[config.mk]
export PLATFORM = asap7
export DESIGN_NAME = adc_cmd_spi_master
export DESIGN_NICKNAME = d
export VERILOG_FILES = /design/src/rtl/adc_cmd_pkg.sv /design/src/rtl/spi_bit_timer.sv /design/src/rtl/adc_cmd_spi_master.sv
export SDC_FILE = /design/constraint.sdc
export NUM_CORES = 1
export LEC_CHECK = 0
export BUFFER_PORTS_ARGS = -buffer_cell BUFx2_ASAP7_75t_R
export CAP_MARGIN = 10
export CORE_ASPECT_RATIO = 0.6
export CORE_MARGIN = 1.5
export CORE_UTILIZATION = 30
export CORNER = TC
export DETAILED_ROUTE_END_ITERATION = 10
export PLACE_DENSITY = 0.56
export SETUP_SLACK_MARGIN = 40.0
export SLEW_MARGIN = 40
export SYNTH_ARGS = -nofsm -noshare
export SYNTH_HDL_FRONTEND = slang
export SYNTH_SLANG_ARGS = --single-unit
[constraint.sdc]
# times in ps, capacitances in fF
create_clock -name clk -period 320 [get_ports clk]
set_input_delay 80 -clock clk [delete_from_list [all_inputs] [get_ports clk]]
set_output_delay 80 -clock clk [all_outputs]
set_load 2 [all_outputs]
[src/rtl/adc_cmd_pkg.sv]
// Shared definitions for the ADC command SPI master.
// Holds the command prefix constants, the mask bit positions, the
// frame FSM state type and a prefix check helper.
package adc_cmd_pkg;

  localparam logic [1:0] SETUP_PFX = 2'b01;
  localparam logic [2:0] AVER_PFX  = 3'b001;
  localparam logic       CONV_PFX  = 1'b1;

  localparam int MSK_SETUP = 0;
  localparam int MSK_AVER  = 1;
  localparam int MSK_CONV  = 2;

  typedef enum logic [2:0] {
    IDLE,
    LOW,
    HIGH,
    GAP,
    TAIL
  } state_t;

  // Returns one bit per command (mask bit order), set when the prefix matches.
  function automatic logic [2:0] prefix_ok(input logic [1:0] setup_pfx,
                                           input logic [2:0] aver_pfx,
                                           input logic       conv_pfx);
    prefix_ok = {conv_pfx == CONV_PFX, aver_pfx == AVER_PFX, setup_pfx == SETUP_PFX};
  endfunction

endpackage

[src/rtl/spi_bit_timer.sv]
// Phase counter shared by all timed phases of the frame FSM.
// Ports:
//   clk, rst_n  - clock and asynchronous active-low reset
//   load        - restart the phase with load_val cycles
//   load_val    - phase length in cycles (>=1)
//   phase_end   - high during the last cycle of the loaded phase
module spi_bit_timer #(
  parameter int CNT_W = 3
) (
  input  logic             clk,
  input  logic             rst_n,
  input  logic             load,
  input  logic [CNT_W-1:0] load_val,
  output logic             phase_end
);

  logic [CNT_W-1:0] cnt;

  always_ff @(posedge clk or negedge rst_n) begin
    if (!rst_n) begin
      cnt <= '0;
    end else if (load) begin
      cnt <= load_val;
    end else if (cnt != '0) begin
      cnt <= cnt - 1'b1;
    end
  end

  // A phase loaded with N lasts N cycles; the final one sees cnt==1.
  assign phase_end = (cnt == CNT_W'(1));

endmodule

[src/rtl/adc_cmd_spi_master.sv]
// Serial command driver for the ADC configuration interface.
// Shifts up to three command bytes (setup, aver, conv) MSB-first on
// sclk/en/mosi. Bytes with a bad prefix are dropped and flagged.
// Ports:
//   clk, rst_n     - clock and asynchronous active-low reset
//   start          - one-cycle frame request, ignored while busy
//   mask           - byte enables [0]=setup [1]=aver [2]=conv
//   setup_byte, aver_byte, conv_byte - command bytes
//   sclk, en, mosi - serial interface to the ADC
//   busy           - frame in progress
//   done           - one-cycle end-of-frame pulse
//   cmd_err        - per-byte prefix error, held until next accepted start
module adc_cmd_spi_master
  import adc_cmd_pkg::*;
#(
  parameter int CLK_DIV    = 4,
  parameter int GAP_CYCLES = 2
) (
  input  logic       clk,
  input  logic       rst_n,
  input  logic       start,
  input  logic [2:0] mask,
  input  logic [7:0] setup_byte,
  input  logic [7:0] aver_byte,
  input  logic [7:0] conv_byte,
  output logic       sclk,
  output logic       en,
  output logic       mosi,
  output logic       busy,
  output logic       done,
  output logic [2:0] cmd_err
);

  localparam int PH_MAX = (CLK_DIV > GAP_CYCLES) ? CLK_DIV : GAP_CYCLES;
  localparam int PH_W   = $clog2(PH_MAX + 1);
  localparam logic [PH_W-1:0] DIV_LD = PH_W'(CLK_DIV);
  localparam logic [PH_W-1:0] GAP_LD = PH_W'(GAP_CYCLES);

  state_t          state, state_d;
  logic [3:0][7:0] send_q, send_d;
  logic [1:0]      n_bytes, n_d, byte_idx;
  logic [2:0]      bit_idx;
  logic            empty_p;
  logic [2:0]      ok, err_d;

  logic            tmr_load;
  logic [PH_W-1:0] tmr_val;
  logic            phase_end;

  logic            accept, step_bit, step_byte, gap_end, frame_end;

  spi_bit_timer #(.CNT_W(PH_W)) u_timer (
    .clk       (clk),
    .rst_n     (rst_n),
    .load      (tmr_load),
    .load_val  (tmr_val),
    .phase_end (phase_end)
  );

  // Send list: valid enabled bytes packed in fixed order setup, aver, conv.
  always_comb begin
    ok     = prefix_ok(setup_byte[7:6], aver_byte[7:5], conv_byte[7]) & mask;
    err_d  = mask & ~ok;
    send_d = '0;
    n_d    = '0;
    if (ok[MSK_SETUP]) begin
      send_d[n_d] = setup_byte;
      n_d         = n_d + 2'd1;
    end
    if (ok[MSK_AVER]) begin
      send_d[n_d] = aver_byte;
      n_d         = n_d + 2'd1;
    end
    if (ok[MSK_CONV]) begin
      send_d[n_d] = conv_byte;
      n_d         = n_d + 2'd1;
    end
  end

  always_ff @(posedge clk or negedge rst_n) begin
    if (!rst_n) begin
      state <= IDLE;
    end else begin
      state <= state_d;
    end
  end

  always_comb begin
    state_d   = state;
    tmr_load  = 1'b0;
    tmr_val   = DIV_LD;
    accept    = 1'b0;
    step_bit  = 1'b0;
    step_byte = 1'b0;
    gap_end   = 1'b0;
    frame_end = 1'b0;
    case (state)
      IDLE: begin
        // empty_p marks the busy cycle of an empty frame; start is ignored there.
        if (start && !empty_p) begin
          accept = 1'b1;
          if (n_d != 2'd0) begin
            state_d  = LOW;
            tmr_load = 1'b1;
          end
        end
      end
      LOW: begin
        if (phase_end) begin
          state_d  = HIGH;
          tmr_load = 1'b1;
        end
      end
      HIGH: begin
        if (phase_end) begin
          if (bit_idx != 3'd0) begin
            state_d  = LOW;
            tmr_load = 1'b1;
            step_bit = 1'b1;
          end else if (byte_idx != n_bytes - 2'd1) begin
            step_byte = 1'b1;
            tmr_load  = 1'b1;
            if (GAP_CYCLES > 0) begin
              state_d = GAP;
              tmr_val = GAP_LD;
            end else begin
              state_d = LOW;
            end
          end else begin
            // Tail keeps sclk low long enough for the ADC commit edge.
            state_d  = TAIL;
            tmr_load = 1'b1;
          end
        end
      end
      GAP: begin
        if (phase_end) begin
          state_d  = LOW;
          tmr_load = 1'b1;
          gap_end  = 1'b1;
        end
      end
      TAIL: begin
        if (phase_end) begin
          state_d   = IDLE;
          frame_end = 1'b1;
        end
      end
      default: state_d = IDLE;
    endcase
  end

  always_ff @(posedge clk) begin
    if (accept) begin
      send_q <= send_d;
    end
  end

  // mosi only moves on entry to LOW/GAP, i.e. with sclk already low.
  always_ff @(posedge clk or negedge rst_n) begin
    if (!rst_n) begin
      mosi     <= 1'b0;
      bit_idx  <= '0;
      byte_idx <= '0;
      n_bytes  <= '0;
      cmd_err  <= '0;
      done     <= 1'b0;
      empty_p  <= 1'b0;
    end else begin
      done    <= frame_end | empty_p;
      empty_p <= accept && (n_d == 2'd0);
      if (accept) begin
        cmd_err  <= err_d;
        n_bytes  <= n_d;
        byte_idx <= 2'd0;
        bit_idx  <= 3'd7;
        mosi     <= send_d[0][7];
      end
      if (step_bit) begin
        bit_idx <= bit_idx - 3'd1;
        mosi    <= send_q[byte_idx][bit_idx - 3'd1];
      end
      if (step_byte) begin
        byte_idx <= byte_idx + 2'd1;
        bit_idx  <= 3'd7;
        mosi     <= (GAP_CYCLES > 0) ? 1'b0 : send_q[byte_idx + 2'd1][7];
      end
      if (gap_end) begin
        mosi <= send_q[byte_idx][7];
      end
      if (frame_end) begin
        mosi <= 1'b0;
      end
    end
  end

  assign sclk = (state == HIGH);
  assign en   = (state != IDLE);
  assign busy = (state != IDLE) || empty_p;

endmodule

==> results of run 1 <==
cell families (layout without fill, tap and decap cells):
logic type                count (synthesis)  count (layout)  synth area share [%]
AOI/OAI and AO/OA                        89              89                 27.58
xor gates and xnor gates                  5               5                 2.252
buffers and inverters                    59             117                 9.288
DFF                                      43              43                 39.16
other                                     1              19                0.1206
and+or+nand+nor                          85              85                 21.59
per-stage QoR:
stage | worst slack [ps] | hold slack (ps) | utilization (%)
after floorplan | 39.38 | 49.78 | -
after global placement | 22.54 | 51.13 | 34.68
after detailed placement | 20.67 | 52.09 | 34.68
after CTS | 18.81 | 30.15 | 36.21
after global routing | 11.14 | 27.45 | 37.37
final | 17.45 | 28.09 | 37.37
final timing paths:
| path | slack (ps) | from | end |
|---|---|---|---|
| max | 17 | state[1] | mosi |
| min | 28 | rst_n | cmd_err[0] |
| max reg2reg | 17 | state[1] | mosi |
| min reg2reg | 51 | send_q[7] | send_q[7] |
| max in group asynchronous | 263 | rst_n | bit_idx[1] |
| min in group clk | 44 | conv_byte[0] | send_q[8] |
layer usage:
| metal | share of wire [%] | wire length [um] | vias to the layer above | GRT usage [%] |
|---|---|---|---|---|
| M7 | 0 | 0 | - | 0 |
| M6 | 0 | 0 | 0 | 0 |
| M5 | 1.5 | 13 | 0 | 0.7394 |
| M4 | 11 | 96 | 14 | 2.609 |
| M3 | 36 | 317 | 173 | 7.340 |
| M2 | 52 | 461 | 1605 | 15.34 |
| M1 | - | - | 1107 | - |
cell type report:
type	count	area (um^2)	area share [%]
Sequential cell	43	14.20	32.09
Multi-Input combinational cell	179	18.91	42.73
Clock inverter	1	0.04374	0.09885
Timing Repair Buffer	66	5.803	13.11
Inverter	43	1.910	4.316
Clock buffer	7	0.7436	1.680
Tap cell	62	1.808	4.086
Tie cell	19	0.8311	1.878
cell usage after synthesis (all sizes together):
| master | number | area [um^2] |
|---|---|---|
| AND3 | 20 | 1.866 |
| OAI21 | 11 | 1.283 |
| OR5 | 1 | 0.1166 |
| OA21 | 5 | 0.5103 |
| AOI21 | 6 | 0.6998 |
| DFFASRHQN | 19 | 7.203 |
| OR3 | 9 | 0.7873 |
| INV | 43 | 1.895 |
| NAND2 | 21 | 1.895 |
| XOR2 | 1 | 0.1604 |
| OA211 | 11 | 1.283 |
| XNOR2 | 4 | 0.6561 |
| AND2 | 10 | 0.8748 |
| BUF | 16 | 1.473 |
| AO221 | 1 | 0.1458 |
| AND4 | 4 | 0.4082 |
| AOI221 | 2 | 0.4082 |
| DFFHQN | 24 | 6.998 |
| OA22 | 1 | 0.1458 |
| TIEHI | 1 | 0.04374 |
| NOR2 | 14 | 1.225 |
| AO21 | 27 | 2.362 |
| NAND3 | 1 | 0.1604 |
| OR4 | 4 | 0.4082 |
| AOI22 | 2 | 0.2916 |
| OR2 | 1 | 0.08748 |
| AO22 | 12 | 1.575 |
| AO32 | 11 | 1.298 |
power by group through the flow:
stage	clock network, mW	registers, mW	logic [mW]
6_report	0.0923	0.135	0.0280
5_1_grt	0.0990	0.135	0.0295
4_1_cts	0.0939	0.135	0.0272
3_5_place_dp	0	0.140	0.0271
3_3_place_gp	0	0.140	0.0270
2_1_floorplan	0	0.140	0.0158
state kept, by name, summed over array words and instances (netlist names):
register,cells
empty_p,1
state,3
byte_idx,2
cmd_err,3
n_bytes,2
done,1
bit_idx,3
mosi,1
send_q,24
u_timer.cnt,3
what timing repair did:
| action | 4_1_cts | 5_1_grt |
|---|---|---|
| gates cloned | 1 | 1 |
| setup endpoints to repair | 13 | 13 |
| hold buffers | 0 | 0 |
| setup buffers | 9 | 8 |
| pin swaps | 3 | 7 |
| gates resized for setup | 3 | 11 |
==> impl_summary.md, run 1 <==
Timing
The transition time at the pin with the least slew margin is roughly 96 ps. The count of endpoints failing hold in the final timing report is 0. The share of the clock period used by the worst path is ~95%. The achievable frequency is between 3 and 4 GHz. Setup repair after global routing could not meet its margin everywhere. The routed design could run at a clock period as short as 302.6 ps.

In this run the tightest slew margin relative to its limit is between 60% and 70%. The max-slew violation count was 0. For the final database, setup skew stands at between 3 and 4 ps.

The number of setup violations in the final report is 0. The aggregate negative setup slack is 0 ps.

Worst setup path
The required time at the endpoint of the critical path is 361 ps. The largest stage delay on the critical path is about 70 ps. The critical path goes through BUFx3 > BUFx6f > NAND2x2 > OR4x1 > OR4x1 > NAND2x1 > AND3x1 > AO32x2. The critical path launch point type is a flip-flop. By instance count, the cell type seen most on the critical path is OR4x1. STA classifies the critical path endpoint as a flip-flop. The library cell contributing the largest single delay on the critical path is DFFASRHQNx1. The critical path crosses 8 cells after its start point. The buffering stage count on the worst path with inverters included is 2. The data arrival time of the critical path is approximately 340 ps. The category of the critical setup timing path is reg -> reg. The number of cells traversed by the worst register-to-register path is 8.

The cell family contributing the most delay on the critical path is simple AND/OR/NAND/NOR gates. The highest net fanout along the worst path is 4.

Pwr
The share of total power in sequential cells is between 50% and 60%. The analysis attributes to cell leakage a power of roughly 42 nW. The relative contribution of combinational cells to total power is 11.0%. VDD sags by at most 1.429 mV. Internal power comes to 0.1883 mW. The total power is roughly 0.26 mW. The clock network burns a little over a third of the power. Power spread over the standard cell area amounts to 5777 nW/um^2. The net switching fraction of the power is approximately a quarter.

Summed over all nets, the switching power comes to ~0.067 mW.

Clock tree
Clock tree synthesis inserted a total of 5 buffers. After clock tree synthesis, the clock-pin slew on the worst setup and hold paths is 26 ps. The clock tree from TritonCTS is done. The cell at the root of the clock tree is BUFx4. The largest buffer count on any clock path is 2.

The clock tree synthesis step divided the H-tree into 2 levels. The CTS sink count is 43. The later pin in the worst-skew pair is clocked with a latency of 58 ps.

Layout
The synthesis-to-finish area growth is 22.04%. Cells with a size suffix above 1 make up about 33% of the layout. The area of all placed cells without fillers is ~44 um^2.

The finished layout holds 420 standard cells, fillers aside. The number of diodes is 0. The most frequent standard cell in the layout excluding fill and tap cells is INVx1. Leaving out fill and tap cells, the most frequent cells in the layout are 42 x INVx1, 38 x BUFx2, 27 x AO21x1, 24 x DFFHQNx1, 22 x BUFx3. The layout filler cell count is approximately 570. In the final design database the tool counted roughly 390 nets.

Route
The first routing iteration left between 80 and 90 violations. Summed over all layers, the routed wires come to between 800 and 900 um. Dividing the detail-routed wire length by the instance count gives around 2.1 um. The final route contains between 2,000 and 3,000 vias. The post-detailed-route count of antenna-violating nets is 0. The pre-antenna-repair detailed-routing pass consisted of 2 iterations. Dividing the detail-routed via count by the number of cells gives slightly below 7. In the routed design, unresolved DRC markers number 0.

Global route
Entering global routing, the biggest net connects 21 pins. The first global-routing pass estimated 1348 um of wire. The via count of the first global-routing pass was 2,576.

Summed over all layers, the global routing overflow is 0. Global routing consumed, over all layers together, under 10% of the routing resources.

Yosys
Of the synthesized area, sequential elements account for between 30% and 40%. The synthesized area per cell is between 0.1 and 0.15 um^2. For this run, the number of Yosys warnings is 1.

The total standard cell area after synthesis is around 36 um^2. The synthesized netlist cell count is 282. The number of flip-flops and latches in the synthesized netlist is 43. The count of distinct cell types in the synthesized netlist is 36.

Place
The cell count after placement is 393. The total half-perimeter wirelength after legalization and detailed placement is ~650 um. The congestion estimate from routability-driven global placement came to 0.5668.

The area after detailed placement is between 40 and 50 um^2. The count of buffers inserted at the top-level ports is 37.

Worst hold path
In this run the worst hold path is classified as in -> async.

Floorplan
For this design the top-level I/O count stands at 38. The overall die height is 11.52 um. The initial standard-cell utilization of the core is 30.62%. The standard-cell row count is 31.

After floorplanning, the core was sized to cover approximately 120 um^2. The floorplan step defined a die boundary enclosing slightly below 200 um^2. The horizontal die dimension is 17.19 um.

Run
Across the run, the number of max-cap violations was 0.

Run status
The run finished with clean final reports.
(Power assumes the default switching activity.)
==> inputs of run 2 (changes only) <==
Settings changed: CORE_UTILIZATION 30 to 55, PLACE_DENSITY 0.56 to 0.85.
==> run 2 against run 1 <==
Effect of this change: sequential cell count unchanged; critical path type is now reg -> out; sequential share of layout area is 0.41 points higher; worst setup slack better by 6.9 ps; final cell count decreased by 3.3%; core utilization grew 33 points; clock-buffer cell count is 1 lower.
==> impl_summary.md, run 2 (synthesis results as in run 1) <==
Route
After detailed routing, the number of vias per cell comes to between 7 and 8. After detailed routing, the average wire length per cell comes to 2.005 um. The starting DRC count in detailed routing is 39.

The detail route stage leaves a number of antenna-violating nets equal to 0. Wire segments on M3 add up to ~340 um in the final route. The routed length on M4 is ~130 um. Wires add up to approximately 810 um.

The first detailed-routing pass took 3 iterations. The post-route DRC violation count is 0. The sum of routed wire segments on M2 is about 310 um. The detailed router placed slightly below 3,000 vias in this run. The uppermost metal layer occupied by signal nets is M5.

Timing
For the pin with the worst max-slew slack, the measured transition is approximately 90 ps. The aggregate negative setup slack is 0 ps. Setup violations remaining at the end of the flow were counted as 0. Final hold analysis gives a worst-case slack of about 24 ps.

The count of endpoints failing hold in the final timing report is 0. Setup repair after global routing could not meet its margin everywhere. The worst setup margin is 24.32 ps. The max-slew violation count is 0.

The achievable frequency is around 3.4 GHz. The smallest clock period supported by the final layout is computed as 295.7 ps. Of the available clock period, the critical path in the final layout requires a little over 90%. The relative slew slack is just over 70%. Clock skew on the completed layout was measured at 5.652 ps.

Pwr
The internal power consumption is about 0.18 mW. The worst IR drop on VDD is between 3 and 4 mV. The completed layout was analyzed and its total power is 0.2480 mW.

The total power density per cell area is roughly 5700 nW/um^2. Summed over all nets, the switching power comes to between 0.06 and 0.07 mW. Net switching is between 20 and 30% of the power. The relative contribution of combinational cells to total power is ~11%. The clock network fraction of design power is between 30% and 40%. The share of total power in sequential cells is between 50% and 60%. The static leakage power is roughly 42 nW.

Floorplan
The core area is 61.91 um^2. The horizontal die dimension is 13.48 um. The initial standard-cell utilization of the core is approximately three fifths.

The standard-cell row count is 22. The overall die height is 9.289 um. 38 I/O pins were placed. The die area is 125.2 um^2.

Clock tree
CTS placed an instance of BUFx2 at the clock tree root. TritonCTS built the clock tree. The maximum level of the CTS H-tree is 2. The CTS sink count is between 40 and 50. At the later pin of the worst-skew pair, clock insertion delay measures about 56 ps. The largest buffer count on any clock path is 2. The clock-pin slew on the worst setup and hold paths is ~42 ps.

The number of buffers added by the clock tree synthesis step is 5. The count of hold buffers inserted by post-cts repair is 0.

Run status
The flow ran to the end, and the final reports show no timing, DRC or antenna violations.

Layout
The register with the most flip-flops in the layout has 24 of them. From synthesis to final layout, the design area changed by 20.51%. In the layout the commonest cells are 42 x BUFx2, 40 x INVx1, 27 x AO21x1, 27 x BUFx3, 24 x DFFHQNx1. The count of nets after finishing is roughly 390. Once layout is done, the placed cells without fillers occupy ~44 um^2. The repair_antennas step left the layout with diodes totalling 0.

send_q holds more flip-flops than any other register. Of the cells placed in the final design, the portion with a size suffix greater than 1 is 33.15%. Cells fill between 70% and 80% of the core in the end. Leaving out fill and tap cells, the most frequent cell in the layout is BUFx2.

The post-layout instance count excluding filler cells is a little over 400.

Worst setup path
STA puts the critical path data arrival time at 216 ps. The number of cells traversed by the worst register-to-register path is 7. The required time at the endpoint of the critical path is 240 ps.

The category of the critical setup timing path is reg -> out. The startpoint identified for the worst register-to-register timing path is state[1]. The destination of the worst register-to-register timing path is mosi. The worst setup path is launched from a flip-flop. The worst setup path is captured at an output pin.

For flop-to-flop paths, the worst setup slack is about 33 ps. The most critical setup path has its startpoint at state[1]. Of all nets on the critical path, the largest fanout is 3.

Place
Prior to clock tree synthesis, the placed netlist has a worst setup slack of around 23 ps. In this run, placement finished with an instance count of approximately 370. The wire-length estimate of the detail-placed layout is 616.5 um.

In this run the cell area measured after placement is ~40 um^2. At the end of routability-driven placement, the weighted congestion stood at 0.5667. Input and output buffers added on the ports amount to 37.

Global route
The pin count of the biggest net entering global routing is 20. The global router's overall resource usage is around 8%. The global-route wire length before repair is 1288 um. For this run the aggregate overflow at the end of global routing stands at 0. The via count of the first global-routing pass is approximately 2,600.

Run
Max-cap violations in this run came to 0.

Worst hold path
The class of the tightest hold or removal check is in -> async.
## run 2: cell types whose count changed in the layout (fill, tap and decap cells not counted), sizes merged
cell  before  now
BUF       73   76
INV       44   45
## run 2: layout make-up
class                   count  area (um^2)
multi-input cells         179        18.81
fillers                   318        18.21
flip-flops and latches     43        14.20
repair buffers             70        5.934
inverters                  43        1.925
well taps                  44        1.283
tie cells                  19       0.8311
clock buffers               6       0.5686
clock inverters             2       0.1458
## run 2: layer usage
metal / global-route usage, % / vias to the layer above
M1: - / 1115
M2: 20.45 / 1559
M3: 12.96 / 271
M4: 3.163 / 28
M5: 2.034 / 0
M6: 0 / 0
M7: 0 / -
## run 2: worst max path at each step
stage	end	slack (ps)	cells past startpoint
2_1_floorplan	mosi	39	7
3_3_place_gp	mosi	26	6
3_5_place_dp	send_q[14]	23	6
4_1_cts	busy	24	4
5_1_grt	busy	14	4
6_report	busy	24	4
## run 2: power by group through the flow
stage          Combinational [mW]  Clock [mW]  Sequential [mW]
2_1_floorplan              0.0158           0            0.140
3_3_place_gp               0.0267           0            0.140
3_5_place_dp               0.0272           0            0.140
4_1_cts                    0.0273      0.0858            0.135
5_1_grt                    0.0286      0.0909            0.135
6_report                   0.0276      0.0858            0.135
## run 2: what timing repair did
action	CTS	global route
gates resized for setup	6	4
cloned	1	0
pin swaps	2	2
endpoints found under the setup margin	14	13
setup buffers	14	9
## run 2: worst max-delay path, cell delays in order, from the launching register on
cell and delay (ps):
DFFASRHQNx1 71, BUFx3 24, AND3x2 32, NAND2x1 10, BUFx2 22
==> inputs of run 3 (changes only) <==
Settings changed: GPL_TIMING_DRIVEN set to 0, SETUP_SLACK_MARGIN 40.0 to 15.0.
==> run 3 against run 2 <==
Effect of this change: non-clock buffer count decreased by 11; final cell count shrank 2.7%; clock skew grew 0.92 ps; fmax fell by 0.74%; largest cell class unchanged; sequential power hardly changed; power decreased by 3.6%; global-route usage is 0.064 points lower; clock-buffer cell count up 1.
==> impl_summary.md, run 3 (synthesis results as in run 1) <==
Timing
Setup repair after global routing left no endpoint under its margin. The achievable frequency is 3.357 GHz. Between clock sinks in the finished design, the worst skew comes to 6.569 ps. The clock period minus final worst setup slack is approximately 300 ps. The tightest hold path in the finished design has a slack of roughly 26 ps.

The count of endpoints failing hold in the final timing report came to 0. The aggregate negative setup slack is 0 ps. The worst path uses between 90% and 100% of the clock period. The relative slew slack is 72.15%. The max-slew violation count came to 0. The transition time at the pin with the least slew margin is between 80 and 90 ps.

Setup violations remaining at the end of the flow were counted as 0.

Worst setup path
At the worst endpoint, the required time is between 300 and 400 ps. STA classifies the critical path endpoint as a flip-flop. Across all register-to-register paths, the minimum setup slack is 22 ps. Of all nets on the critical path, the largest fanout is 9.

The category of the critical setup timing path is reg -> reg. The critical path launch point type is a flip-flop. The data arrival time of the critical path is 341 ps.

Global route
The pin count of the biggest net entering global routing is 20. The via count of the first global-routing pass is approximately 2,600. The overflow left after global routing is 0. The global-route wire length before repair is about 1300 um.

The global router's overall resource usage is about 7.8%.

Floorplan
For this configuration, the core starts out at a cell density of a little under 60%. The overall die height is ~9.3 um. The number of top-level pins is 38. The standard-cell row count is 22.

The horizontal die dimension is between 10 and 15 um. The floorplan step defined a core boundary enclosing roughly 62 um^2. The die covers approximately 130 um^2.

Layout
The share of cells above drive strength 1 is between 20% and 30%. The layout has 340 filler cells. The area occupied by registers is roughly 14 um^2.

In the layout the commonest cells are 52 x BUFx2, 41 x INVx1, 27 x AO21x1, 24 x DFFHQNx1, 20 x NAND2x1. Summing all multi-input logic gate instances after layout gives 18.65 um^2. The area growth from synthesis to layout is 16.53%.

The most frequent standard cell in the layout excluding fill and tap cells is BUFx2. The repair_antennas step left the layout with diodes totalling 0. Ranked by flip-flop count, first place goes to send_q. The count of nets after finishing is 380. The flip-flop count of the largest register, all copies and words added is 24.

Clock tree
No sink is reached through more buffers than the 2 on the longest clock path. Clock tree synthesis found a total of 43 sinks. The number of buffers added by the clock tree synthesis step is 5. The clock tree from TritonCTS is done.

The clock latency on the worst-skew pair is between 50 and 60 ps. CTS placed an instance of BUFx2 at the clock tree root. The clock-pin slew on the worst setup and hold paths is between 30 and 40 ps. The maximum level of the CTS H-tree is 2.

Route
The post-route DRC violation count is 0. Summed over all nets, wire length on M4 after detailed routing comes to 134 um. Before antenna repair, the detailed router went through 4 iterations. The sum of routed wire segments on M2 is 305 um. The routed design has approximately 800 um of wire. The detailed-route wire length per cell is 2.020 um.

Detailed routing placed a total of approximately 330 um of wire on M3. The routed layout has between 2,000 and 3,000 vias. The first routing iteration left 83 violations.

The detail route stage leaves a number of antenna-violating nets equal to 0. In the routed layout, each cell is associated on average with a via count of roughly 7.4.

Pwr
In this run switching power makes up approximately 28% of total power. The share of total power in sequential cells is between 50% and 60%. In this run the power density over the cells is about 5700 nW/um^2.

The clock network burns between 30% and 40% of the power. The internal power consumption is around 0.17 mW. The worst-case IR drop observed on VDD is roughly 3.7 mV. The static leakage power is about 39 nW. In this run the power spent charging and discharging nets is 0.06619 mW. Combinational logic burns about 11% of the power.

Place
The count of buffers inserted at the top-level ports is 37. The placer congestion estimate is 0.5712. Detailed placement ended at an HPWL of 621.2 um.

Worst hold path
The class of the tightest hold or removal check is in -> async.

Run
The max-cap check violation count is 0.

Run status
The run finished with clean final reports.
-- run 3: path summary, 6_finish.rpt --
check	start	end	cells past startpoint
worst max-delay path	byte_idx[1]	bit_idx[1]	7
worst min-delay path	rst_n	cmd_err[2]	1
worst max register to register	byte_idx[1]	bit_idx[1]	7
worst min register to register	send_q[5]	send_q[5]	1
max in group asynchronous	rst_n	bit_idx[0]	1
min in group clk	conv_byte[3]	send_q[11]	2
-- run 3: layout make-up --
type	count	area share, %
Timing Repair Buffer	43	7.764
Sequential cell	43	33.61
Buffer	16	3.485
Clock inverter	1	0.1725
Inverter	43	4.520
Tap cell	44	3.037
Tie cell	19	1.967
Multi-Input combinational cell	179	44.13
Clock buffer	7	1.311
-- run 3: critical path, stage by stage (launching register included) --
cell and delay (ps):
DFFASRHQNx1 65, BUFx4f 31, XOR2x2 33, AND3x1 17, OR4x1 51, OA211x2 50
OAI21x1 14, AND2x2 20
-- run 3: metal layers --
metal / vias up / global-route usage (%) / share of wire (%)
M1: 1092 / - / -
M4: 27 / 3.004 / 17
M7: - / 0 / 0
M6: 0 / 0 / 0
M3: 262 / 13.13 / 41
M5: 0 / 2.001 / 3.3
M2: 1541 / 20.11 / 38
-- run 3: power groups by stage --
stage                     clock, mW  combinational, mW  sequential, mW
after global placement            0             0.0261           0.140
after global routing         0.0826             0.0280           0.135
final                        0.0775             0.0267           0.135
after detailed placement          0             0.0265           0.140
after floorplan                   0             0.0158           0.140
after CTS                    0.0778             0.0266           0.135
-- run 3: timing repair --
item,4_1_cts,5_1_grt
hold buffers,0,0
pin swaps,0,1
endpoints found under the setup margin,2,2
setup buffers,1,5
gates resized for setup,1,0
-- run 3: through the flow --
step / total power [mW] / cells / setup slack, ps / util (%) / cell area [um^2]
after CTS: 0.2391 / 390 / 21.14 / 67.55 / 41.82
after floorplan: 0.1561 / 300 / 34.93 / - / 37.05
after global placement: 0.1665 / 381 / 15.42 / 66.27 / 41.03
after detailed placement: 0.1669 / 381 / 12.02 / 66.27 / 41.03
final: 0.2390 / 395 / 22.12 / 68.25 / 42.25
after global routing: 0.2453 / 395 / 15.32 / 68.25 / 42.25
